--- config.mk ---
export PLATFORM = ihp-sg13g2
export DESIGN_NAME = adc_pid_controller
export DESIGN_NICKNAME = d
export VERILOG_FILES = /design/src/rtl/adc_pid_controller.sv
export SDC_FILE = /design/constraint.sdc
export NUM_CORES = 1
export LEC_CHECK = 0
export BUFFER_PORTS_ARGS = -buffer_cell sg13g2_buf_2
export CAP_MARGIN = 0
export CORE_MARGIN = 20
export CORE_UTILIZATION = 34
export DETAILED_ROUTE_END_ITERATION = 8
export PLACE_DENSITY = 0.57
export SETUP_SLACK_MARGIN = 0.5
export SLEW_MARGIN = 20
export SYNTH_ARGS = -nofsm -noshare
export SYNTH_HDL_FRONTEND = slang
export SYNTH_SLANG_ARGS = --single-unit
--- constraint.sdc ---
create_clock -name clk -period 9.6 [get_ports clk]
set_input_delay 1.92 -clock clk [delete_from_list [all_inputs] [get_ports clk]]
set_output_delay 1.92 -clock clk [all_outputs]
set_load 0.05 [all_outputs]
--- src/rtl/adc_pid_controller.sv ---
// Sample-at-a-time PID controller: six-cycle FSM that turns one ADC code into a clamped 12-bit output.
// Optional derivative term is enabled by defining ADC_PID_DERIV_EN; when it is undefined, d is forced to 0.
module adc_pid_controller #(
    parameter int OUT_MAX = 4095,
    parameter int INTEG_W = 24
) (
    input  logic        clk,
    input  logic        rst,
    input  logic [11:0] sample_in,
    input  logic        sample_valid,
    input  logic [11:0] setpoint,
    input  logic [7:0]  kp,
    input  logic [7:0]  ki,
    input  logic [7:0]  kd,
    output logic [11:0] u_out,
    output logic        u_valid,
    output logic        sat,
    output logic        busy
);

    localparam int SW = INTEG_W + 3;
    localparam logic signed [INTEG_W:0] IMAX      = {2'b00, {(INTEG_W - 1){1'b1}}};
    localparam logic signed [INTEG_W:0] IMIN      = -IMAX;
    localparam logic signed [SW-1:0]    OUT_MAX_S = SW'(OUT_MAX);

    typedef enum logic [2:0] {
        S_IDLE, S_ERR, S_PTERM, S_ITERM, S_DTERM, S_SUM
    } state_t;

    state_t                     state_q, state_d;
    logic [11:0]                sample_q, sample_d;
    logic [11:0]                setpoint_q, setpoint_d;
    logic [7:0]                 kp_q, kp_d, ki_q, ki_d, kd_q, kd_d;
    logic signed [12:0]         e_q, e_d, e_prev_q, e_prev_d;
    logic signed [13:0]         de_q, de_d;
    logic signed [21:0]         p_q, p_d;
    logic signed [INTEG_W-1:0]  integ_q, integ_d;
    logic signed [22:0]         d_q, d_d;
    logic [11:0]                u_out_q, u_out_d;
    logic                       u_valid_q, u_valid_d;
    logic                       sat_q, sat_d, sat_hi_q, sat_hi_d;

    logic signed [21:0]         e_ext22, kp_ext, ki_ext, p_prod, i_prod;
    logic signed [22:0]         d_prod;
    logic signed [12:0]         e_new;
    logic signed [INTEG_W:0]    integ_sum;
    logic signed [SW-1:0]       sum_full, s_val;
    logic                       windup_hold;

    assign e_ext22 = {{9{e_q[12]}}, e_q};
    assign kp_ext  = {14'b0, kp_q};
    assign ki_ext  = {14'b0, ki_q};
    assign p_prod  = kp_ext * e_ext22;
    assign i_prod  = ki_ext * e_ext22;

`ifdef ADC_PID_DERIV_EN
    logic signed [22:0] kd_ext, de_ext;
    assign kd_ext = {15'b0, kd_q};
    assign de_ext = {{9{de_q[13]}}, de_q};
    assign d_prod = kd_ext * de_ext;
`else
    logic unused_deriv;
    assign d_prod       = '0;
    assign unused_deriv = ^{kd_q, de_q};
`endif

    // Integrator freezes while the output is pinned and the error pushes further into that same limit.
    assign windup_hold = sat_q && ((sat_hi_q && (e_q > 13'sd0)) || (!sat_hi_q && (e_q < 13'sd0)));

    assign e_new     = $signed({1'b0, setpoint_q}) - $signed({1'b0, sample_q});
    assign integ_sum = {integ_q[INTEG_W-1], integ_q} + {{(INTEG_W - 21){i_prod[21]}}, i_prod};
    assign sum_full  = {{(SW - 22){p_q[21]}}, p_q}
                     + {{3{integ_q[INTEG_W-1]}}, integ_q}
                     + {{(SW - 23){d_q[22]}}, d_q};
    assign s_val     = sum_full >>> 4;

    // NOTE: every _d gets a default of its _q first, so no branch can leave a value unassigned and infer a latch.
    always_comb begin
        state_d    = state_q;
        sample_d   = sample_q;
        setpoint_d = setpoint_q;
        kp_d       = kp_q;
        ki_d       = ki_q;
        kd_d       = kd_q;
        e_d        = e_q;
        e_prev_d   = e_prev_q;
        de_d       = de_q;
        p_d        = p_q;
        integ_d    = integ_q;
        d_d        = d_q;
        u_out_d    = u_out_q;
        u_valid_d  = 1'b0;
        sat_d      = sat_q;
        sat_hi_d   = sat_hi_q;

        unique case (state_q)
            S_IDLE: begin
                if (sample_valid) begin
                    sample_d   = sample_in;
                    setpoint_d = setpoint;
                    kp_d       = kp;
                    ki_d       = ki;
                    kd_d       = kd;
                    state_d    = S_ERR;
                end
            end
            S_ERR: begin
                e_d      = e_new;
                de_d     = {e_new[12], e_new} - {e_prev_q[12], e_prev_q};
                e_prev_d = e_new;
                state_d  = S_PTERM;
            end
            S_PTERM: begin
                p_d     = p_prod;
                state_d = S_ITERM;
            end
            S_ITERM: begin
                if (!windup_hold) begin
                    if (integ_sum > IMAX) begin
                        integ_d = IMAX[INTEG_W-1:0];
                    end else if (integ_sum < IMIN) begin
                        integ_d = IMIN[INTEG_W-1:0];
                    end else begin
                        integ_d = integ_sum[INTEG_W-1:0];
                    end
                end
                state_d = S_DTERM;
            end
            S_DTERM: begin
                d_d     = d_prod;
                state_d = S_SUM;
            end
            S_SUM: begin
                u_valid_d = 1'b1;
                if (s_val < 0) begin
                    u_out_d  = 12'd0;
                    sat_d    = 1'b1;
                    sat_hi_d = 1'b0;
                end else if (s_val > OUT_MAX_S) begin
                    u_out_d  = 12'(OUT_MAX);
                    sat_d    = 1'b1;
                    sat_hi_d = 1'b1;
                end else begin
                    u_out_d  = s_val[11:0];
                    sat_d    = 1'b0;
                    sat_hi_d = 1'b0;
                end
                state_d = S_IDLE;
            end
            default: state_d = S_IDLE;
        endcase
    end

    // NOTE: operand capture registers are not reset; they are always written on acceptance before being read.
    always_ff @(posedge clk) begin
        sample_q   <= sample_d;
        setpoint_q <= setpoint_d;
        kp_q       <= kp_d;
        ki_q       <= ki_d;
        kd_q       <= kd_d;
    end

    // NOTE: sequential state uses non-blocking assignments so every flop samples pre-edge values.
    always_ff @(posedge clk) begin
        if (rst) begin
            state_q   <= S_IDLE;
            e_q       <= '0;
            e_prev_q  <= '0;
            de_q      <= '0;
            p_q       <= '0;
            integ_q   <= '0;
            d_q       <= '0;
            u_out_q   <= '0;
            u_valid_q <= 1'b0;
            sat_q     <= 1'b0;
            sat_hi_q  <= 1'b0;
        end else begin
            state_q   <= state_d;
            e_q       <= e_d;
            e_prev_q  <= e_prev_d;
            de_q      <= de_d;
            p_q       <= p_d;
            integ_q   <= integ_d;
            d_q       <= d_d;
            u_out_q   <= u_out_d;
            u_valid_q <= u_valid_d;
            sat_q     <= sat_d;
            sat_hi_q  <= sat_hi_d;
        end
    end

    assign u_out   = u_out_q;
    assign u_valid = u_valid_q;
    assign sat     = sat_q;
    assign busy    = (state_q != S_IDLE);

endmodule

* Yosys cells after proc, flatten, opt, wreduce, memory -nomap -nowiden
Cells that the tools add are included. W data, S select, Z words.
Storage, ports and cells: flip-flop bits (word level) 117, input bits 51, output and inout bits 15
Operators by class: add/sub/neg operators 3, multiply operators 2, order comparisons 6, equal/unequal tests 6, mux-type cells 10, bitwise gates (word level) 1, reductions and logical operators 9
Operator list (number):
- $mux W24 | 2
- $mul A9 B13 Y22 | 2
- $add A22 B24 Y25 | 1
- $add A24 B22 Y25 | 1
- $gt A25 B24 Y1 const B | 1
- $lt A25 B24 Y1 const B | 1
- $mux W12 | 2
- $gt A21 B13 Y1 const B | 1
- $lt A21 B1 Y1 const B | 1
- $pmux W3 S5 | 1
- $gt A13 B1 Y1 const B | 1
- $lt A13 B1 Y1 const B | 1
- $sub A12 B12 Y13 | 1
- $eq A3 B2 Y1 const B | 2
- $eq A3 B3 Y1 const B | 2
- $mux W1 | 4
- $reduce_and A2 Y1 | 2
- $eq A3 B1 Y1 const B | 1
- $logic_and A1 B1 Y1 | 3
- $logic_not A3 Y1 | 1
- $mux W3 | 1
- $reduce_bool A3 Y1 | 1
- $ne A2 B2 Y1 const B | 1
- $logic_not A1 Y1 | 1
- other kinds (2) | 2

* Longest topological paths before layout
Gate-level depths: netlist of run 1.
depth after elaboration 6, gate-level depth with buffers 34

* Worst setup path after synthesis of run 1
OpenSTA, ideal clock, no wires.
kind reg2reg, from register ki_q[4], to register integ_q[0], setup time 0.138 ns, arrival time 3.510 ns, setup slack 5.952 ns, cell stages (with the launch flop) 24, cell sequence dfrbpq_1 -> buf_16 -> buf_16 -> nand2_2 -> xor2_1 -> xnor2_1 -> xnor2_1 -> xor2_1 -> xnor2_1 -> xor2_1 -> xor2_1 -> mux2_2 -> a221oi_1 -> nor3_1 -> a221oi_1 -> xnor2_1 -> nand3b_1 -> nor4_1 -> nand4_1 -> nor4_2 -> nor2_2 -> buf_8 -> buf_16 -> a221oi_1
Between the ends: longest elaborated chain between the ends 5, elaborated cells between the ends (all ways) 6, those cells by class add/sub (1); mul (1); order compare (2); mux (2)
RTL lines:
- from (decl) | RTL line 33 | logic [7:0] kp_q, kp_d, ki_q, ki_d, kd_q, kd_d;
- from (signal assigned) | RTL line 159 | ki_q <= ki_d;
- $mul A9 B13 Y22 (*) | RTL line 54 | assign i_prod = ki_ext * e_ext22;
- $add A24 B22 Y25 (*) | RTL line 71 | assign integ_sum = {integ_q[INTEG_W-1], integ_q} + {{(INTEG_W - 21){i_prod[21]}}, i_prod};
- $lt A25 B24 Y1 | RTL line 121 | end else if (integ_sum < IMIN) begin
- $mux W24 | RTL line 121
- $mux W24 (*) | RTL line 119 | if (integ_sum > IMAX) begin
- to (signal assigned) | RTL line 183 | integ_q <= integ_d;
- to (decl) | RTL line 37 | logic signed [INTEG_W-1:0] integ_q, integ_d;
Mark *: on every way between the ends. The rest lies on a longest branch, timed or not. A chain may end at the register's enable or synchronous reset.

* Worst setup path after layout of run 1
from register ki_q[0], to register integ_q[6]
The elaborated chain is that of the path after synthesis.

==> results by stage, run 1 <==
Place:
- The routability congestion estimate is 0.4917.
- The wire-length estimate of the detail-placed layout is 60490 microns.
- The setup slack after placement is 3987 ps.
- The total of buffers placed on input and output ports is 57.

Clock network:
- The clock sink count is 116.
- The clock reaches the later pin of the worst-skew pair after 310 ps.
- Clock tree synthesis selected as its root buffer the cell buf_16.
- The number of hold buffers added after CTS was 0.
- The count of instances resized after the clock tree is built is 0.
- After clock tree synthesis, the clock-pin slew on the worst setup and hold paths is 20 ps.
- After clock tree synthesis, the setup repair step added 0 buffers.
- The TritonCTS clock tree is done.
- The maximum level of the CTS H-tree is 5.
- The number of buffers between clock root and the deepest sink is 3.
- In this run, CTS created clock tree buffers numbering 49.

STA:
- For the pin with the worst max-slew slack, the measured transition is 964.0 ps.
- The final hold violation count is 0.
- The fmax is 178.5 MHz.
- The final max-slew violation count came to 0.
- Setup repair after global routing left no endpoint under its margin.
- The count of endpoints failing setup in the final report is 0.
- In this run the tightest slew margin relative to its limit is 0.6155.
- The worst clock skew is 14.13 ps.
- Of the available clock period, the critical path in the final layout requires 0.5836.
- For the final routed database, the setup TNS stands at 0 ps.
- The time the worst path needs with I/O delays and setup is 5603 ps.
- After layout, the worst setup slack is 3997 ps.
- The max-fanout violation count is 1.

Cells and area:
- The filler cells instantiated in the layout total 6742.
- Of the cells placed in the final design, the portion with a size suffix greater than 1 is 0.03878.
- After the last flow step, the layout net total stands at 3084.
- From synthesis to final layout, the design area changed by 5.460%.
- The antenna diode instance count is 0.

Route:
- The iteration-0 DRC count of the detailed router is 863.
- The remaining routing DRC violations is 0.
- The routed wire length is 73040 microns.
- The total number of vias is 18.87k.
- The average routed wire per standard cell is 24.00 microns.
- The count of nets left with antenna violations once routing finished came out at 0.
- The detailed-router iteration count before antenna repair is 5.
- Using the TritonRoute via totals, the vias-per-cell ratio works out to 6.201.

Setup path:
- The nature of the critical path startpoint is a register.
- The data required time at the worst endpoint is 9740 ps.
- In this run the worst path has a maximum fanout of 8.
- The worst-case register-to-register setup slack is 4000 ps.
- The signal arrival time at the worst endpoint is 5740 ps.
- The critical path is of the register to register type.
- STA classifies the critical path endpoint as a register.

Global routing:
- The first global-routing pass estimated 114300 microns of wire.
- The initial antenna violation count is 0.
- The maximum number of pins on one net before global-route repair is 17.
- The all-layer global routing usage is 0.07410.
- The via count of the first global-routing pass was 18.37k.
- The total congestion overflow is 0.

Power and ir drop:
- The power per cell area is 91.47 mW/mm^2.
- The highest ir drop seen on vdd is 3316 uV.
- The post-layout total power is 3.308 mW.
- The total leakage power is 4077 nW.

Yosys:
- The yosys synthesis warning count is 1.
- The synthesized netlist occupies a cell area of 0.03430 sq mm.
- The sequential element share of the synthesized area is 0.1657.
- Dividing the synthesized area by the synthesized cell count gives 11.61 sq um.
- After synthesis, the netlist uses 37 different library cells.
- Counting every instance in the synthesized netlist gives 2955.
- In this run, synthesis produced a sequential element count of 116.

Job:
- The tool flagged a number of max-cap violations equal to 0.

Floorplanning:
- The area of the core is 0.09954 sq mm.
- The die outline width is 357.6 microns.
- The die is 357.6 microns tall.
- The count of boundary I/O pins is 66.
- The number of well-tap cells placed is 0.
- The floorplan die area is 0.1279 sq mm.
- The number of core rows is 83.
- The initial utilization of the core area, before any placement, comes to 0.3445.

Hold path:
- The worst min-delay path category is register to register.

Outcome:
- The flow ran to the end, but the final reports show violations.
- The checks that failed: max-fanout violations.
-- registers in the layout (all words and copies together), names as in the netlist --
| name | flops |
|---|---|
| e_q | 13 |
| integ_q | 24 |
| ki_q | 8 |
| kp_q | 8 |
| p_q | 21 |
| sample_q | 12 |
| sat | 1 |
| sat_hi_q | 1 |
| setpoint_q | 12 |
| state_q | 3 |
| u_out | 12 |
| u_valid | 1 |
-- logic make-up after synthesis --
| group | after synthesis | share of synthesized area |
|---|---|---|
| AO/OA/AOI/OAI | 703 | 0.2074 |
| multiplexers | 65 | 0.03444 |
| other | 1 | 0.0002116 |
| flip-flops | 116 | 0.1657 |
| XOR/XNOR | 424 | 0.1795 |
| AND/OR/NAND/NOR | 1217 | 0.3057 |
| buffers and inverters | 429 | 0.1071 |
-- metal layers --
metal,vias to the layer above,global-route usage,routed length [microns]
Metal5,-,0,32
Metal4,9,0.001062,2161
Metal3,312,0.1269,33980
Metal2,8466,0.1727,36870
Metal1,10084,-,-
-- cell usage in the layout, fill, tap and decap left out, drive strengths merged, types with 76 or more instances in the layout --
| cell | n |
|---|---|
| a22oi | 76 |
| xor2 | 91 |
| nand3 | 76 |
| o21ai | 279 |
| xnor2 | 333 |
| nand2 | 405 |
| dfrbpq | 116 |
| buf | 305 |
| inv | 97 |
| tiehi | 116 |
| a21oi | 217 |
| and2 | 88 |
| nor2 | 233 |
-- Yosys cell counts, drive strengths merged --
library cell	instances	share of area
a21o	72	0.027
a21oi	217	0.058
a221oi	59	0.025
a22oi	76	0.024
and2	88	0.023
and3	22	0.0081
and4	22	0.0093
buf	344	0.094
dfrbpq	116	0.17
inv	85	0.013
mux2	65	0.034
nand2	405	0.086
nand2b	75	0.020
nand3	76	0.020
nand3b	23	0.0085
nand4	69	0.022
nor2	233	0.049
nor2b	35	0.0093
nor3	63	0.017
nor4	30	0.010
o21ai	279	0.074
or2	54	0.014
or3	13	0.0048
or4	9	0.0038
tiehi	1	0.00021
xnor2	333	0.14
xor2	91	0.039
-- power by group --
part	switching, mW	total (mW)	internal (mW)
combinational	0.920	1.53	0.608
clock	0.250	0.995	0.742
sequential	0.0556	0.785	0.729
total	1.23	3.31	2.08
-- path summary, 6_finish.rpt --
| kind | endpoint | startpoint | cells past startpoint |
|---|---|---|---|
| worst max-delay path | integ_q[6]$_SDFFE_PP0P_ | ki_q[0]$_DFFE_PP_ | 26 |
| worst min-delay path | u_out[0]$_SDFFE_PP0P_ | u_out[0]$_SDFFE_PP0P_ | 1 |
| worst max register to register | integ_q[6]$_SDFFE_PP0P_ | ki_q[0]$_DFFE_PP_ | 26 |
| worst min register to register | u_out[0]$_SDFFE_PP0P_ | u_out[0]$_SDFFE_PP0P_ | 1 |
-- worst max-delay path: stages, from the launching register on --
cell      delay [ps]
dfrbpq_1         290
buf_1            250
buf_1            190
buf_1            200
buf_1            170
and2_1           180
a221oi_1         170
a221oi_1         320
nand2b_1         180
nor2b_1          130
nor4_1           160
a221oi_1          70
a221oi_1         390
or4_1            220
nand4_1          210
nand2_2          140
a22oi_1          240
a22oi_1          330
a21oi_1          130
o21ai_1          310
or4_1            270
inv_1             70
nor2_2           110
buf_1            230
buf_1            230
nand2b_1          90
a221oi_1         180
-- cell type report --
class	instances	area, sq um	area share
inverter	85	462.7	0.01279
timing repair buffer	256	1961	0.05423
tie	116	841.9	0.02328
clock buffer	49	2223	0.06145
multi-input combinational	2409	24930	0.6893
sequential	116	5683	0.1571
clock inverter	12	65.32	0.001806
-- metrics by stage --
step	area (sq um)	hold slack, ps	utilization	instances
after floorplan	35130	273.2	-	3070
after global placement	33880	299.6	0.3404	2982
after detailed placement	33880	300.8	0.3404	2982
after CTS	36170	307.7	0.3633	3043
after global routing	36170	317.5	0.3633	3043
final	36170	303.6	0.3633	3043
Power figures use the tool's default switching activity.
==> inputs of run 2 (changes only) <==
--- a/config.mk
+++ b/config.mk
@@ -10,7 +10,7 @@
 export CORE_MARGIN = 20
 export CORE_UTILIZATION = 34
 export DETAILED_ROUTE_END_ITERATION = 8
-export PLACE_DENSITY = 0.57
+export PLACE_DENSITY = 0.59
 export SETUP_SLACK_MARGIN = 0.5
 export SLEW_MARGIN = 20
 export SYNTH_ARGS = -nofsm -noshare
==> constraint.sdc (replaced) <==
create_clock -name clk -period 4.97 [get_ports clk]
set_input_delay 0.994 -clock clk [delete_from_list [all_inputs] [get_ports clk]]
set_output_delay 0.994 -clock clk [all_outputs]
set_load 0.05 [all_outputs]
==> results by stage, run 2 (synthesis results as in run 1) <==
Outcome:
- The flow ran to the end, but the final reports show violations.
- The checks that failed: max-fanout violations.

Power and ir drop:
- The highest ir drop seen on vdd came to 4435 uV (+34%).
- The combinational power share is 0.478 (+0.016).
- The post-layout total power is 6.627 mW (+100%).
- The power per cell area is 175.4 mW/mm^2 (+92%).
- The total leakage power was 3992 nW (-2.1%).
- The net switching power is 2.456 mW (+100%).
- The net switching fraction of the power came to 0.3707 (about the same).
- The power share of the sequential group was 0.230 (-0.007).
- The part of the total power dissipated in the clock network came to 0.292 (-0.009).
- The internal power component is 4.167 mW (+100%).

Route:
- The total number of vias is 19.90k (+5.4%).
- The number of nets with antenna violations after routing is 0 (unchanged).
- The detailed-route vias per instance is 6.173 (-0.46%).
- The remaining routing DRC violations is 0 (unchanged).
- The routed wire length is 75860 microns (+3.9%).
- The iteration-0 DRC count of the detailed router came to 923 (+7.0%).
- The detailed-router iteration count before antenna repair was 5 (unchanged).
- The average routed wire per standard cell is 23.54 microns (-1.9%).

STA:
- The fmax is 238.4 MHz (+34%).
- The measured slew at the worst slew-check pin was 767.1 ps (-196.9 ps).
- The final worst-path cycle share is 0.8439 (+0.2603).
- The max-fanout violation count is 1 (unchanged).
- Setup repair after global routing left no endpoint under its margin.
- The final hold violation count is 0 (unchanged).
- The count of endpoints failing setup in the final report came to 0 (unchanged).
- The headroom to the max-slew limit is 0.6940 (+0.07852).
- The worst clock skew is 17.08 ps (+2.954 ps).
- The final max-slew violation count is 0 (unchanged).
- The setup slack after layout is 775.9 ps (-3221 ps).
- The time the worst path needs with I/O delays and setup came to 4194 ps (-1409 ps).
- The aggregate negative setup slack is 0 ps (unchanged).

Clock network:
- The clock-pin slew on the worst setup and hold paths was 20 ps (about the same).
- The root cell of the clock tree is buf_16.
- The number of buffers inserted for hold repair after clock tree synthesis was 0 (unchanged).
- The clock latency of the later-clocked register in the worst-skew pair was 310 ps (about the same).
- The clock sink count came to 116 (unchanged).
- TritonCTS built the clock tree.
- The number of buffers between clock root and the deepest sink was 3 (unchanged).
- The maximum level of the CTS H-tree came to 5 (unchanged).
- The number of buffers created by CTS is 49 (unchanged).

Setup path:
- The data required time at the worst endpoint was 5120 ps (-4620 ps).
- The worst register-to-register path begins at ki_q[0]$_DFFE_PP_.
- The delay contributed by the slowest stage of the critical path is 250 ps (-140 ps).
- The endpoint class of the critical path is a register.
- The critical path buffer and inverter count is 10 (+3).
- In this run the worst setup path begins at ki_q[0]$_DFFE_PP_.
- The critical path in this run is classified as register to register.
- The cell family contributing the most delay on the critical path is compound AO/OA/AOI/OAI gates.
- The worst setup path is launched from a register.
- The maximum fanout along the worst path is 8 (unchanged).
- The slowest stage cell on the critical path is dfrbpq_2.
- The signal arrival time at the worst endpoint is 4340 ps (-1400 ps).

Cells and area:
- The share of layout cells above drive strength 1 is 0.06702 (+0.02824).
- The count of non-filler cells in the finished layout is 3223 (+5.9%).
- The top register by number of flip-flops is integ_q.
- The antenna diode instance count is 0 (unchanged).
- The total number of nets in the final design came to 3264 (+5.8%).
- The number of flip-flops under the largest register name came to 24 (unchanged).
- In the layout the commonest cells are nand2_1 (400), xnor2_1 (333), buf_1 (306).
- The filler cell count in the final layout came to 6691 (-0.76%).
- Relative to the synthesized area, the layout overhead comes to 10.18%.
- Leaving out fill and tap cells, the most frequent cell in the layout is nand2_1.
- In the final layout, the registers with the most flip-flops are integ_q: 24 flops, p_q: 21 flops, e_q: 13 flops.

Place:
- The total placed cells including tap cells came to 3022 (+1.3%).
- The routability congestion estimate is 0.4983 (+1.3%).
- The setup slack after placement was 418.0 ps (-3569 ps).
- The HPWL after detailed placement came to 60730 microns (+0.39%).
- The total of buffers placed on input and output ports is 57 (unchanged).

Global routing:
- The global routing Metal3 resource utilization came to 0.1289 (+0.002030).
- The total congestion overflow is 0 (unchanged).
- The global-route track usage on Metal4 is 0.001096 (+0.00003320).
- The global-route wire length before repair is 116400 microns (+1.8%).
- The via count of the first global-routing pass is 18.88k (+2.8%).
- The all-layer global routing usage is 0.07554 (+0.001438).
- The Metal2 usage is 0.1766 (+0.003884).
- The maximum number of pins on one net before global-route repair came to 17 (unchanged).
- The most congested layer reported by global routing is Metal2.
- The initial antenna violation count is 0 (unchanged).

Hold path:
- The worst min-delay path category is register to register.
- The launch instance of the worst min-delay path is u_out[2]$_SDFFE_PP0P_.

Floorplanning:
- The starting density of the core is 0.3445 (unchanged).
- The floorplan die area is 0.1279 sq mm (unchanged).
- The number of well-tap cells placed is 0 (unchanged).
- The number of core rows is 83 (unchanged).
- The count of boundary I/O pins is 66 (unchanged).
- The area of the core is 0.09954 sq mm (unchanged).
- The die outline width is 357.6 microns (unchanged).
- The die height is 357.6 microns (unchanged).

Job:
- The max capacitance violation total is 0 (unchanged).
## run 2: path summary, 6_finish.rpt
| kind | slack (ps) | depth (start not counted) | end |
|---|---|---|---|
| worst max-delay path | 780 | 29 | integ_q[8]$_SDFFE_PP0P_ |
| worst min-delay path | 300 | 1 | u_out[2]$_SDFFE_PP0P_ |
| worst max register to register | 780 | 29 | integ_q[8]$_SDFFE_PP0P_ |
| worst min register to register | 300 | 1 | u_out[2]$_SDFFE_PP0P_ |
## run 2: layout make-up
type	count	area (sq um)	area share
timing repair buffer	436	3462	0.09161
sequential	116	5703	0.1509
multi-input combinational	2409	25030	0.6624
inverter	85	464.5	0.01229
clock buffer	49	2223	0.05882
tie	116	841.9	0.02228
clock inverter	12	65.32	0.001729
## run 2: per-layer routing
layer	wire length [microns]	part of all wire
Metal3	35130	0.46
Metal2	37500	0.49
Metal4	3211	0.042
Metal5	21	0.00028
## run 2: through the flow
step | hold slack (ps) | util | area [sq um]
detailed placement | 301.6 | 0.3440 | 34250
global placement | 298.4 | 0.3440 | 34250
floorplan | 273.2 | - | 35130
finish | 302.8 | 0.3796 | 37790
CTS | 307.4 | 0.3680 | 36630
global route | 314.0 | 0.3796 | 37790
## run 2: what timing repair did
item                       in CTS  in global routing
setup endpoints to repair      19                 25
resized for setup               2                 47
pin swaps                       9                 82
setup buffers                  12                128
## run 2: power groups by stage
| stage | Combinational, mW | Sequential (mW) | Clock (mW) |
|---|---|---|---|
| 5_1_grt | 3.51 | 1.54 | 2.00 |
| 6_report | 3.17 | 1.52 | 1.93 |
| 3_3_place_gp | 2.92 | 1.53 | 0 |
| 2_1_floorplan | 2.56 | 1.44 | 0 |
| 4_1_cts | 2.98 | 1.53 | 1.95 |
| 3_5_place_dp | 2.95 | 1.53 | 0 |
==> inputs of run 3 (changes only) <==
--- a/config.mk
+++ b/config.mk
@@ -10,7 +10,7 @@
 export CORE_MARGIN = 20
 export CORE_UTILIZATION = 34
 export DETAILED_ROUTE_END_ITERATION = 8
-export PLACE_DENSITY = 0.59
+export PLACE_DENSITY = 0.57
 export SETUP_SLACK_MARGIN = 0.5
 export SLEW_MARGIN = 20
 export SYNTH_ARGS = -nofsm -noshare
==> constraint.sdc (replaced) <==
create_clock -name clk -period 4 [get_ports clk]
set_input_delay 0.8 -clock clk [delete_from_list [all_inputs] [get_ports clk]]
set_output_delay 0.8 -clock clk [all_outputs]
set_load 0.05 [all_outputs]
==> results by stage, run 3 (synthesis results as in run 1) <==
Outcome:
- The flow ran to the end, but the final reports show violations.
- The checks that failed: max-fanout violations.

Route:
- The average routed wire per standard cell came to 21.90 microns (-6.9%).
- The routed wire length is 79710 microns (+5.1%).
- The total number of vias is 21.03k (+5.7%).
- The detailed-route vias per instance is 5.779 (-6.4%).
- The iteration-0 DRC count of the detailed router is 881 (-4.6%).
- The Metal2 routed wirelength after detailed routing is 41430 microns (+10%).
- The routed length on Metal4 is 2758 microns (-14%).
- The Metal3 wirelength from detailed routing is 35470 microns (+0.98%).
- The detailed-router iteration count before antenna repair is 5 (unchanged).
- The remaining routing DRC violations was 0 (unchanged).
- The number of nets with antenna violations after routing came to 0 (unchanged).
- The highest layer touched by signal routing is Metal5.

Setup path:
- The worst setup path is launched from a register.
- The endpoint class of the critical path is a register.
- The maximum fanout along the worst path was 8 (unchanged).
- The data required time at the worst endpoint is 4180 ps (-940 ps).
- The signal arrival time at the worst endpoint is 4130 ps (-210 ps).
- The delay contributed by the slowest stage of the critical path was 230 ps (-20 ps).
- The slowest stage of the critical path is the dfrbpq_2 cell.
- The worst-case register-to-register setup slack is 50 ps (-720 ps).
- The classification of the worst setup path is register to register.
- Counting stages on the worst path, the most repeated cell is buf_1.

Global routing:
- The global-route wire length before repair is 124000 microns (+6.5%).
- The initial antenna violation count is 0 (unchanged).
- The all-layer global routing usage came to 0.08015 (+0.004609).
- The via count of the first global-routing pass came to 20.14k (+6.7%).
- The maximum number of pins on one net before global-route repair is 17 (unchanged).
- The total congestion overflow came to 0 (unchanged).

Place:
- The setup slack after placement is -84.07 ps (-502.0 ps).
- The routability congestion estimate came to 0.4917 (-1.3%).
- The total placed cells including tap cells was 3369 (+11%).
- The total of buffers placed on input and output ports was 57 (unchanged).
- The HPWL after detailed placement came to 64100 microns (+5.6%).

Clock network:
- The clock latency of the later-clocked register in the worst-skew pair is 320 ps (about the same).
- The maximum level of the CTS H-tree was 5 (unchanged).
- The TritonCTS clock tree is done.
- The number of buffers inserted for hold repair after clock tree synthesis was 0 (unchanged).
- The number of buffers between clock root and the deepest sink is 3 (unchanged).
- The number of buffers created by CTS is 49 (unchanged).
- In this run the clock root is driven by a buf_16.
- The clock sink count is 116 (unchanged).
- The clock-pin slew on the worst setup and hold paths came to 20 ps (about the same).

Job:
- The max capacitance violation total is 0 (unchanged).

Power and ir drop:
- The highest ir drop seen on vdd is 7487 uV (+69%).
- The post-layout total power is 8.884 mW (+34%).
- The total leakage power is 3782 nW (-5.3%).
- The power per cell area is 210.2 mW/mm^2 (+20%).

Cells and area:
- The count of non-filler cells in the finished layout is 3639 (+13%).
- In the layout the commonest cells are buf_1 (619), nand2_1 (376), xnor2_1 (333).
- The number of flip-flops under the largest register name is 24 (unchanged).
- In the final layout, the registers with the most flip-flops are integ_q: 24 flops, p_q: 21 flops, e_q: 13 flops.
- The total number of nets in the final design was 3680 (+13%).
- The filler cell count in the final layout is 6487 (-3.0%).
- From synthesis to final layout, the design area changed by 23.26%.
- The antenna diode instance count came to 0 (unchanged).
- The share of layout cells above drive strength 1 is 0.1041 (+0.03713).
- The register with the most flip-flops in the final layout is integ_q.
- The most common library cell in the layout ignoring fill and taps is buf_1.
- The final core utilization is 0.4247 (+0.04504).

Floorplanning:
- The area of the core is 0.09954 sq mm (unchanged).
- The count of boundary I/O pins was 66 (unchanged).
- The floorplan die area is 0.1279 sq mm (unchanged).
- The number of core rows was 83 (unchanged).
- The die outline width came to 357.6 microns (unchanged).
- The number of well-tap cells placed is 0 (unchanged).
- The die height was 357.6 microns (unchanged).
- The starting density of the core is 0.3445 (unchanged).

STA:
- The measured slew at the worst slew-check pin is 636.2 ps (-131.0 ps).
- The headroom to the max-slew limit is 0.7463 (+0.05224).
- The final hold violation count is 0 (unchanged).
- The time the worst path needs with I/O delays and setup is 3948 ps (-245.9 ps).
- The max-fanout violation count is 1 (unchanged).
- The count of endpoints failing setup in the final report is 0 (unchanged).
- The worst clock skew came to 28.73 ps (+11.65 ps).
- The final worst-path cycle share is 0.9870 (+0.1432).
- The setup slack after layout came to 51.85 ps (-724.1 ps).
- The fmax is 253.3 MHz (+6.2%).
- Setup repair after global routing could not meet its margin everywhere.
- The final max-slew violation count is 0 (unchanged).

Hold path:
- The worst min-delay path category is register to register.
run 3: changes by cell type in the layout (fill, tap and decap cells not counted), sizes merged:
cell,before,now
buf,485,901
run 3: layer usage:
layer   GRT usage  vias to the layer above
Metal1          -                    11294
Metal2     0.1931                     9301
Metal3     0.1330                      428
Metal4  0.0003320                        6
Metal5          0                        -
run 3: worst paths after layout:
kind | from | to | cells past startpoint
setup / recovery | ki_q[4]$_DFFE_PP_ | integ_q[14]$_SDFFE_PP0P_ | 33
hold / removal | u_out[11]$_SDFFE_PP0P_ | u_out[11]$_SDFFE_PP0P_ | 1
setup reg to reg | ki_q[4]$_DFFE_PP_ | integ_q[14]$_SDFFE_PP0P_ | 33
hold reg to reg | u_out[11]$_SDFFE_PP0P_ | u_out[11]$_SDFFE_PP0P_ | 1
run 3: repair_timing:
action / in CTS / in global routing
setup buffers: 135 / 74
gates resized for setup: 113 / 63
setup endpoints to repair: 44 / 44
pin swaps: 144 / 120
run 3: area by class of cell:
| class | instances | area (sq um) | share of cell area |
|---|---|---|---|
| multi-input cells | 2409 | 25290 | 0.5982 |
| flip-flops and latches | 116 | 5717 | 0.1352 |
| clock buffers | 49 | 2223 | 0.05258 |
| tie cells | 116 | 841.9 | 0.01992 |
| inverters | 85 | 466.3 | 0.01103 |
| clock inverters | 12 | 65.32 | 0.001545 |
| repair buffers | 852 | 7671 | 0.1815 |
run 3: report_power, final:
group | switching (mW) | total [mW] | internal [mW]
Combinational | 2.50 | 4.61 | 2.11
Clock | 0.609 | 2.39 | 1.78
Sequential | 0.129 | 1.89 | 1.76
run 3: critical path, delay by kind of cell (launching register included):
kind,cells,cell delay [ps]
flops,1,230
xor+xnor,2,290
buf+inv,12,1180
simple gates,7,850
compound gates,12,1260
run 3: through the flow:
step | TNS, ps | instance area [sq um] | hold WS [ps]
detailed placement | -776.5 | 37520 | 302.6
global route | -2461 | 42270 | 312.6
floorplan | 0 | 35170 | 273.2
global placement | -32.32 | 37510 | 299.6
finish | 0 | 42270 | 304.5
CTS | 0 | 41320 | 309.3
